$ cat config.mk
export PLATFORM = asap7
export DESIGN_NAME = ram_instruction
export DESIGN_NICKNAME = d
export VERILOG_FILES = /design/src/rtl/ins_mem_pkg.sv /design/src/rtl/ram_instruction.sv
export SDC_FILE = /design/constraint.sdc
export NUM_CORES = 1
export LEC_CHECK = 0
export ABC_AREA = 1
export BUFFER_PORTS_ARGS = -buffer_cell BUFx2_ASAP7_75t_R
export CORE_UTILIZATION = 47
export CORNER = TC
export DETAILED_ROUTE_END_ITERATION = 10
export HOLD_SLACK_MARGIN = 2.0
export MAX_ROUTING_LAYER = M5
export PLACE_DENSITY = 0.83
export SYNTH_ARGS = -nofsm -noshare
export SYNTH_HDL_FRONTEND = slang
export SYNTH_SLANG_ARGS = --single-unit
$ cat constraint.sdc
# times in ps, capacitances in fF
create_clock -name clk -period 180 [get_ports clk]
set_clock_uncertainty 15 [all_clocks]
set_input_delay 27 -clock clk [delete_from_list [all_inputs] [get_ports clk]]
set_output_delay 27 -clock clk [all_outputs]
set_load 1 [all_outputs]
$ cat src/rtl/ins_mem_pkg.sv
// Shared definitions for the instruction memory: bus widths, the NOP word
// and the fixed program image. Edit PROG_IMAGE to change the program.
package ins_mem_pkg;

  localparam int INS_DATA_W = 16;
  localparam int INS_ADDR_W = 16;
  localparam int INS_DEPTH  = 256;

  // Width of an index into the program image.
  localparam int IMAGE_IDX_W = 8;
  localparam int IMAGE_DEPTH = 1 << IMAGE_IDX_W;

  // Returned for empty and out-of-range locations.
  localparam logic [INS_DATA_W-1:0] INS_NOP = 16'h0000;

  // Fixed program image; any location not listed holds INS_NOP.
  localparam logic [INS_DATA_W-1:0] PROG_IMAGE [0:IMAGE_DEPTH-1] = '{
    2:       16'd18,
    4:       16'd112,
    6:       16'd144,
    8:       16'd160,
    10:      16'd194,
    12:      16'd128,
    default: INS_NOP
  };

endpackage

$ cat src/rtl/ram_instruction.sv
// Read-only instruction memory. The read is combinational from ADDBUS.
// While RD is high the read word is also captured into hold_q on every
// rising clk edge; while RD is low DATAOUT replays hold_q, so the fetch
// stage never sees a floating or unknown word.
module ram_instruction
  import ins_mem_pkg::*;
#(
  parameter int DATA_W = INS_DATA_W,
  parameter int ADDR_W = INS_ADDR_W,
  parameter int DEPTH  = INS_DEPTH
) (
  input  logic              clk,
  input  logic              rst_n,
  input  logic [ADDR_W-1:0] ADDBUS,
  input  logic              RD,
  output logic [DATA_W-1:0] DATAOUT
);

  // ROM lookup. Addresses at or above DEPTH return NOP rather than
  // wrapping; the upper address bits only take part in that range check,
  // so they cannot select an image entry.
  function automatic logic [DATA_W-1:0] rom_read(input logic [ADDR_W-1:0] addr);
    logic [DATA_W-1:0] word;
    word = DATA_W'(INS_NOP);
    if ((32'(addr) < 32'(DEPTH)) && (32'(addr) < 32'(IMAGE_DEPTH))) begin
      word = DATA_W'(PROG_IMAGE[addr[IMAGE_IDX_W-1:0]]);
    end
    return word;
  endfunction

  logic [DATA_W-1:0] rd_word;
  logic [DATA_W-1:0] hold_q;

  // Combinational read of the current address; reset does not touch it.
  always_comb begin
    rd_word = rom_read(ADDBUS);
  end

  // Capture the read word on each edge with RD high; reset clears at once.
  always_ff @(posedge clk or negedge rst_n) begin
    if (!rst_n) begin
      hold_q <= '0;
    end else if (RD) begin
      hold_q <= rd_word;
    end
  end

  // Live word while reading, last captured word otherwise.
  always_comb begin
    DATAOUT = hold_q;
    if (RD) begin
      DATAOUT = rd_word;
    end
  end

endmodule

==> run_results.csv, run 1 <==
group,metric,value,unit
run_status,status,"finished, violations left",
run_status,violations,"negative setup slack",
placed_design,dp_hpwl,169,um
floorplan,start_util,0.502,
grt,grt_max_degree,17,
worst_setup_path,crit_path_max_incr_delay,59,ps
route,drc,0,
timing,worst_pin_slew,66.1,ps
timing,fin_ws,-22.1,ps
worst_hold_path,worstHoldPathType,"in2reg",
cells_and_area,reg_top3,"hold_q (16)",
floorplan,num_io_pins,35,
cells_and_area,top_register,"hold_q",
timing,fin_setup_tns,-167,ps
placed_design,io_buffers,34,
timing,fmax,4.95,GHz
power_and_ir_drop,p_leak,0.0143,uW
cells_and_area,antenna_cells,0,
cells_and_area,area_growth,56.8,%
route,wl_per_cell,1.20,um
timing,finalSetupViolations,16,
grt,grt-ovfl-total,0,
worst_setup_path,critical-path-top-delay-family,"flip-flops",
grt,grt_pass1_vias,855,
power_and_ir_drop,p_comb_frac,0.190,
logic_synthesis,synth_seq_cells,16,
logic_synthesis,ys_warn_count,1,
cts,cts_tree,"built",
timing,fin_crit_sh,1.12,
cts,numCtsBuffers,3,
cts,clk_pin_slew,28,ps
power_and_ir_drop,ir_drop,4800,uV
placed_design,routabilityCongestion,0.535,
worst_setup_path,cp_slowest_cell,"DFFASRHQNx1",
logic_synthesis,synth_area,11.1,sq um
worst_setup_path,worstRegToRegCells,3,
worst_setup_path,critPathRequiredTime,138,ps
power_and_ir_drop,p_per_area,8730,nW/um^2
power_and_ir_drop,switching_share,0.317,
cts,h-tree-depth,1,
worst_setup_path,start_kind,"flop",
worst_setup_path,worstPathCellList,"OR2x2 > OAI21x1 > BUFx3",
power_and_ir_drop,pwr-share-clk,0.442,
floorplan,core-area,22.1,sq um
logic_synthesis,synth_cell_types,15,
route,drtIter0Drc,17,
worst_setup_path,end_kind,"output pin",
worst_setup_path,crit_type,"reg2out",
route,dr.pass1.iters,2,
logic_synthesis,yosysMostFrequentCell,"NOR2x1",
floorplan,fp-row-count,17,
power_and_ir_drop,seqPwrFrac,0.369,
cts,cts_buffer_depth,2,
logic_synthesis,synth_ff_type,"DFFASRHQNx1",
logic_synthesis,syn_avg_cell_area,0.156,sq um
worst_setup_path,cp.depth,3,
cts,root_buffer,"BUFx2",
power_and_ir_drop,p_int,104,uW
cts,cts_num_sinks,16,
logic_synthesis,synthTopCellsByArea,"DFFASRHQNx1 (55%), NOR2x1 (15%), OAI21x1 (6.3%), NAND2x1 (5.5%), OR2x2 (4.0%)",
cells_and_area,nNetsFinal,162,
worst_setup_path,path_max_fanout,2,
route,dr_wl_m3,109,um
timing,final_max_slew_viol_count,0,
logic_synthesis,syn_inst,71,
grt,grt_usage,0.0753,
power_and_ir_drop,p_switching,48.0,uW
worst_hold_path,hold_path_depth,4,
worst_setup_path,path_buf_inv,1,
floorplan,die_y,6.85,um
floorplan,die_w,6.85,um
floorplan,dieArea,46.9,sq um
grt,grt_pass1_wl,351,um
worst_setup_path,cp.arrival,160,ps
route,routed_wirelength,211,um
logic_synthesis,synthArstFlopShare,1.00,
timing,max_slew_margin,0.793,
cts,clk_latency,43,ps
logic_synthesis,synth_commonest_cells,"NOR2x1 (19), DFFASRHQNx1 (16), NAND2x1 (7)",
job,cap_violations,0,
logic_synthesis,synth_seq_area_share,0.548,
timing,rsz0062_at_grt,"yes",
placed_design,dpl.cell_count,158,
logic_synthesis,yosysTopAreaCellShare,0.548,
route,drtAntennaViolNets,0,
cells_and_area,largest_register_ffs,16,
timing,hold_viol,0,
route,num_vias,820,
route,wl_m4,14,um
cells_and_area,drive_above_1_share,0.486,
logic_synthesis,synth_largest_area_cell,"DFFASRHQNx1",
route,vias_per_cell,4.66,
timing,post-route-min-period,202,ps
route,wirelength_m2,66,um
cells_and_area,final_cells,176,
[tightest hold or removal path, cell delays in order]
cell and delay [ps]:
BUFx2 18, NAND2x1 13, OAI21x1 14, OAI21x1 10
[power by group through the flow]
stage	clock [uW]	combinational (uW)	sequential [uW]
4_1_cts	67.8	28.7	55.9
2_1_floorplan	0	14.3	57.8
3_3_place_gp	0	27.2	57.8
6_report	66.9	28.7	55.9
5_1_grt	70.5	30.3	55.8
3_5_place_dp	0	27.6	57.8
[layout by cell type (no fill, tap or decap)]
cell type and count:
INVx2 3, OR2x2 5, BUFx3 32, NOR2x1 19, NAND2x1 7, AO21x1 1
BUFx2 24, NAND2x2 2, DFFASRHQNx1 16, BUFx8 1, NOR2x2 1, BUFx6f 1
AOI21x1 3, AND3x1 1, OAI21x1 6, INVx1 4, TIEHIx1 16
[kinds of logic (layout without fill, tap and decap cells)]
logic type	after synthesis	count (layout)	share of synthesized area
flip-flops	16	16	0.548
AO/OA/AOI/OAI	10	10	0.103
other	1	16	0.00395
AND/OR/NAND/NOR	35	35	0.292
buffers and inverters	9	65	0.0527
[area by class of cell]
class | instances | area (sq um)
Clock buffer | 4 | 0.394
Fill cell | 98 | 4.71
Inverter | 7 | 0.350
Multi-Input combinational cell | 45 | 4.37
Sequential cell | 16 | 6.07
Tap cell | 34 | 0.991
Tie cell | 16 | 0.700
Timing Repair Buffer | 54 | 4.48
[worst paths after layout]
path	end	from	slack, ps
worst max-delay path	DATAOUT[7]	hold_q[7]$_DFF_PN0_	-22
worst max register to register	hold_q[9]$_DFF_PN0_	hold_q[9]$_DFF_PN0_	37
max in group asynchronous	hold_q[6]$_DFF_PN0_	rst_n	110
worst min-delay path	hold_q[7]$_DFF_PN0_	ADDBUS[2]	6
worst min register to register	hold_q[12]$_DFF_PN0_	hold_q[12]$_DFF_PN0_	38
min in group asynchronous	hold_q[11]$_DFF_PN0_	rst_n	17
[through the flow]
step	hold WS (ps)	power, uW	cell area [sq um]	worst slack, ps	utilization
final	5.87	152	17.4	-22.1	0.787
after global routing	6.71	157	17.4	-28.5	0.787
after CTS	5.62	152	17.1	-23.2	0.775
after detailed placement	21.4	85.4	15.5	-7.41	0.705
after global placement	21.3	85.0	15.5	-5.49	0.705
after floorplan	-9.16	72.2	11.7	32.7	-
[repair_timing]
action	CTS	global route
endpoints found under the setup margin	16	16
pin swaps	3	1
hold buffers	3	0
endpoints found under the hold margin	16	0
setup buffers	8	3
gates resized for setup	16	0
cloned	0	0
[per-layer routing]
| layer | GRT usage | part of all wire |
|---|---|---|
| M2 | 0.104 | 0.31 |
| M3 | 0.117 | 0.52 |
| M4 | 0.0180 | 0.066 |
| M5 | 0.0464 | 0.095 |
| M6 | - | 0 |
| M7 | - | 0 |
Note: power is estimated with default switching activity, not from simulation.
==> inputs of run 2 (changes only) <==
CORE_UTILIZATION = 29   (was 47)
PLACE_DENSITY = 0.56   (was 0.83)
RECOVER_POWER = 25   (was not set)
==> run 2 against run 1 <==
The run still ends with negative setup slack unresolved. Non-clock buffer count grew 4. Maximum frequency grew 0.95%. Via count shrank 0.12%. First-iteration DRC count shrank 35%. Final area grew 3.7%. Combinational power is essentially flat. Highest routed layer unchanged. Register-to-register slack is essentially flat. Largest cell class unchanged.
==> run_results.csv, run 2 (synthesis gave the netlist of run 1 again) <==
group,metric,value,unit
cts,cts_tree,"built",
placed_design,place_ws,-7.94,ps
timing,final_max_slew_viol_count,0,
worst_hold_path,worstHoldPathType,"in2reg",
timing,rsz0062_at_grt,"yes",
cells_and_area,nNetsFinal,166,
worst_setup_path,cp.arrival,158,ps
run_status,violations,"negative setup slack",
cells_and_area,antenna_cells,0,
route,drtIter0Drc,11,
grt,grt_usage,0.0540,
floorplan,start_util,0.305,
placed_design,io_buffers,34,
cts,cts_buffer_depth,2,
floorplan,core-area,36.2,sq um
grt,grt_pass1_wl,349,um
power_and_ir_drop,p_leak,0.0151,uW
floorplan,dieArea,66.9,sq um
timing,hold_viol,0,
worst_setup_path,critPathRequiredTime,138,ps
grt,grt-ovfl-total,0,
worst_setup_path,path_buf_inv,1,
timing,max_slew_margin,0.787,
worst_hold_path,hold_end,"hold_q[7]$_DFF_PN0_",
worst_setup_path,worstPathCellList,"OR2x2 > OAI21x1 > BUFx3",
worst_setup_path,crit_path_max_incr_delay,58,ps
route,drtAntennaViolNets,0,
worst_hold_path,hp-start,"ADDBUS[2]",
timing,worst_pin_slew,68.3,ps
power_and_ir_drop,ir_drop,2660,uV
worst_setup_path,rr_startpoint,"hold_q[11]$_DFF_PN0_",
timing,finalSetupViolations,16,
worst_setup_path,path_max_fanout,2,
floorplan,die_w,8.18,um
route,num_vias,819,
cells_and_area,final_cell_mix,"BUFx3 (36), BUFx2 (24), NOR2x1 (19)",
cts,root_buffer,"BUFx2",
floorplan,die_y,8.18,um
floorplan,fp-row-count,22,
timing,fmax,4.99,GHz
worst_setup_path,regToRegEndpoint,"hold_q[11]$_DFF_PN0_",
worst_setup_path,worstRegToRegCells,3,
power_and_ir_drop,p_per_area,8410,nW/um^2
cts,clk_pin_slew,27,ps
cells_and_area,area_growth,62.6,%
grt,grt_pass1_vias,820,
timing,post-route-min-period,200,ps
route,dr.pass1.iters,2,
worst_hold_path,hold_path_depth,4,
cts,h-tree-depth,1,
worst_setup_path,crit_type,"reg2out",
route,drc,0,
route,routed_wirelength,205,um
timing,fin_crit_sh,1.11,
worst_setup_path,end_kind,"output pin",
floorplan,num_io_pins,35,
worst_setup_path,cp_slowest_cell,"DFFASRHQNx1",
cells_and_area,drive_above_1_share,0.500,
cells_and_area,top_register,"hold_q",
placed_design,dp_hpwl,167,um
worst_setup_path,critical-path-top-delay-family,"flip-flops",
power_and_ir_drop,total_power,151,uW
cells_and_area,largest_register_ffs,16,
run_status,status,"finished, violations left",
worst_setup_path,start_kind,"flop",
cts,clk_latency,43,ps
placed_design,placed_area,15.8,sq um
placed_design,routabilityCongestion,0.524,
cts,numCtsBuffers,3,
route,vias_per_cell,4.31,
cells_and_area,fin_area,18.0,sq um
cts,cts_num_sinks,16,
route,wl_per_cell,1.08,um
cells_and_area,final_common_cell,"BUFx3",
grt,grt_max_degree,17,
timing,fin_ws,-20.2,ps
worst_setup_path,r2r_setup_slack,37,ps
job,cap_violations,0,
cells_and_area,reg_top3,"hold_q (16)",
==> run 2: changes by cell type in the layout (fill, tap and decap cells not counted), sizes merged <==
| cell | before | now |
|---|---|---|
| BUF | 58 | 62 |
==> run 2: final cells by class <==
type                            instances  area (sq um)
Multi-Input combinational cell         45          4.37
Clock buffer                            4         0.394
Timing Repair Buffer                   58          4.83
Tie cell                               16         0.700
Inverter                                7         0.350
Tap cell                               44          1.28
Sequential cell                        16          6.07
Fill cell                             192          18.3
==> run 2: layer usage <==
| layer | GRT usage | part of all wire | wire length [um] |
|---|---|---|---|
| M4 | 0.0328 | 0.12 | 25 |
| M5 | 0.0162 | 0.049 | 10 |
| M6 | - | 0 | 0 |
| M3 | 0.0739 | 0.44 | 91 |
| M7 | - | 0 | 0 |
| M2 | 0.0827 | 0.38 | 77 |
==> run 2: timing repair <==
item,4_1_cts,5_1_grt
hold buffers,3,0
endpoints found under the hold margin,16,0
gates resized for setup,16,0
setup endpoints to repair,16,16
gates cloned,0,0
setup buffers,9,6
pin swaps,1,3
==> run 2: metrics by stage <==
stage	util	TNS, ps	hold slack, ps	cells
after CTS	0.482	-168	5.87	184
final	0.496	-142	6.58	190
after detailed placement	0.437	-37.6	21.8	168
after floorplan	-	0	-9.16	86
after global placement	0.437	-31.0	22.2	168
after global routing	0.496	-249	6.56	190
==> run 2: worst max path at each step <==
stage,cells past startpoint,slack [ps],start,end
floorplan,5,33,RD,DATAOUT[1]
global placement,7,-7,ADDBUS[6],DATAOUT[7]
detailed placement,7,-8,ADDBUS[6],DATAOUT[5]
CTS,3,-22,hold_q[6]$_DFF_PN0_,DATAOUT[6]
global route,3,-27,hold_q[1]$_DFF_PN0_,DATAOUT[1]
finish,3,-20,hold_q[6]$_DFF_PN0_,DATAOUT[6]
==> run 2: worst min-delay path, cell delays in order <==
cell and delay, ps:
BUFx2 18, NAND2x1 13, OAI21x1 14, OAI21x1 10
==> run 2: where the power goes <==
group | leakage, uW | switching (uW) | internal (uW)
sequential | 0.00224 | 0.000544 | 55.9
combinational | 0.0124 | 16.6 | 12.0
clock | 0.000443 | 31.0 | 35.7
total | 0.0151 | 47.7 | 104
==> inputs of run 3 (changes only) <==
CTS_BUF_LIST = BUFx8_ASAP7_75t_R   (was not set)
==> run 3 against run 2 <==
The run still ends with negative setup slack unresolved. Core utilization rose by 0.64 points. Via count fell by 0.61%. Combinational power fell by 2%. First-iteration DRC count rose by 45%. Power rose by 28%. Die area did not move. Sequential power rose by 1%. Routed wire length rose by 0.49%. Sequential cell count did not move. Largest cell class unchanged. Largest power group unchanged. Highest routed layer unchanged.
==> run_results.csv, run 3 (synthesis gave the netlist of run 1 again) <==
group,metric,value,unit
run_status,status,"finished, violations left",
run_status,violations,"negative setup slack",
timing,post-route-min-period,197,ps
worst_setup_path,start_kind,"flop",
placed_design,dpl.cell_count,168,
floorplan,fp-row-count,22,
grt,grt_pass1_wl,355,um
worst_setup_path,rr_startpoint,"hold_q[13]$_DFF_PN0_",
grt,grt-ovfl-total,0,
placed_design,routabilityCongestion,0.524,
cts,numCtsBuffers,3,
placed_design,io_buffers,34,
cells_and_area,n_fill_cell,197,
cells_and_area,largest_register_ffs,16,
route,wirelength_m2,76,um
route,drtAntennaViolNets,0,
route,drc,0,
route,wl_m4,27,um
cells_and_area,area_growth,64.7,%
route,dr.pass1.iters,2,
worst_setup_path,cp.arrival,155,ps
floorplan,core-area,36.2,sq um
route,dr_wl_m3,91,um
placed_design,dp_hpwl,167,um
route,wl_per_cell,1.09,um
cts,root_buffer,"BUFx8",
cts,clk_pin_slew,13,ps
timing,max_slew_margin,0.787,
route,drtIter0Drc,16,
power_and_ir_drop,ir_drop,3720,uV
timing,fin_setup_tns,-90.9,ps
power_and_ir_drop,p_leak,0.0155,uW
power_and_ir_drop,p_per_area,10600,nW/um^2
route,routed_wirelength,206,um
worst_setup_path,path_max_fanout,2,
job,cap_violations,0,
route,vias_per_cell,4.31,
floorplan,start_util,0.305,
worst_setup_path,crit_type,"reg2out",
grt,grt_pass1_vias,827,
cts,cts_buffer_depth,2,
cells_and_area,final_cell_mix,"BUFx3 (36), BUFx2 (20), NOR2x1 (19)",
cells_and_area,reg_top3,"hold_q (16)",
cells_and_area,antenna_cells,0,
worst_setup_path,critPathRequiredTime,138,ps
grt,grt_max_degree,17,
cells_and_area,nNetsFinal,165,
cts,cts_tree,"built",
route,num_vias,814,
timing,worst_pin_slew,68.1,ps
timing,finalSetupViolations,14,
cts,cts_num_sinks,16,
placed_design,place_ws,-7.94,ps
worst_setup_path,end_kind,"output pin",
timing,hold_viol,0,
cells_and_area,final_common_cell,"BUFx3",
floorplan,die_w,8.18,um
timing,hold_slack,6.18,ps
cells_and_area,drive_above_1_share,0.497,
floorplan,die_y,8.18,um
cells_and_area,seq_area,6.07,sq um
timing,fmax,5.08,GHz
floorplan,dieArea,66.9,sq um
floorplan,num_io_pins,35,
timing,final_max_slew_viol_count,0,
grt,grt_usage,0.0549,
cells_and_area,multi_input_area,4.37,sq um
cts,clk_latency,43,ps
timing,rsz0062_at_grt,"yes",
cts,h-tree-depth,1,
cells_and_area,final_cells,189,
timing,fin_crit_sh,1.09,
cells_and_area,final_util,0.503,
timing,fin_ws,-17.0,ps
worst_hold_path,worstHoldPathType,"in2async",
cells_and_area,top_register,"hold_q",
worst_setup_path,critPathLaunch,"hold_q[6]$_DFF_PN0_",
==> run 3: cell count changes in the layout (fill, tap and decap cells not counted), sizes merged <==
cell and delta:
BUF -1
==> run 3: cell type report <==
class                           instances  share of cell area
Clock buffer                            4              0.0384
Inverter                                7              0.0192
Multi-Input combinational cell         45               0.240
Sequential cell                        16               0.333
Tap cell                               44              0.0704
Tie cell                               16              0.0384
Timing Repair Buffer                   57               0.261
==> run 3: worst paths after layout <==
check                                        to  slack (ps)  cells after the start
max                                  DATAOUT[6]         -17                      3
min                        hold_q[12]$_DFF_PN0_           6                      3
max reg2reg                hold_q[13]$_DFF_PN0_          38                      3
min reg2reg                 hold_q[9]$_DFF_PN0_          38                      1
max in group asynchronous  hold_q[10]$_DFF_PN0_         126                      3
min in group clk            hold_q[7]$_DFF_PN0_          10                      4
==> run 3: layer usage <==
metal / vias to the layer above / share of wire / track usage
M7: - / 0 / -
M6: 0 / 0 / -
M5: 0 / 0.053 / 0.0182
M4: 14 / 0.13 / 0.0328
M3: 48 / 0.44 / 0.0748
M2: 407 / 0.37 / 0.0832
M1: 345 / - / -
==> run 3: where the power goes <==
group	leakage (uW)	total, uW	internal, uW	switching, uW
combinational	0.0123	28.2	11.7	16.5
sequential	0.00224	56.6	56.5	0.000543
clock	0.000955	109	75.0	33.5
==> run 3: worst max-delay path, cell delays in order (launching register included) <==
cell         delay [ps]
DFFASRHQNx1          54
OR2x2                27
OAI21x1               9
BUFx3                20
==> run 3: through the flow <==
| step | power, uW | cell area (sq um) |
|---|---|---|
| finish | 193 | 18.2 |
| detailed placement | 85.6 | 15.8 |
| global route | 201 | 18.2 |
| floorplan | 72.2 | 11.7 |
| CTS | 195 | 17.7 |
| global placement | 85.3 | 15.8 |
==> run 3: what timing repair did <==
item / CTS / global route
hold endpoints to repair: 16 / 0
resized for setup: 16 / 0
hold buffers: 2 / 0
setup buffers: 9 / 6
setup endpoints to repair: 16 / 16
pin swaps: 1 / 3
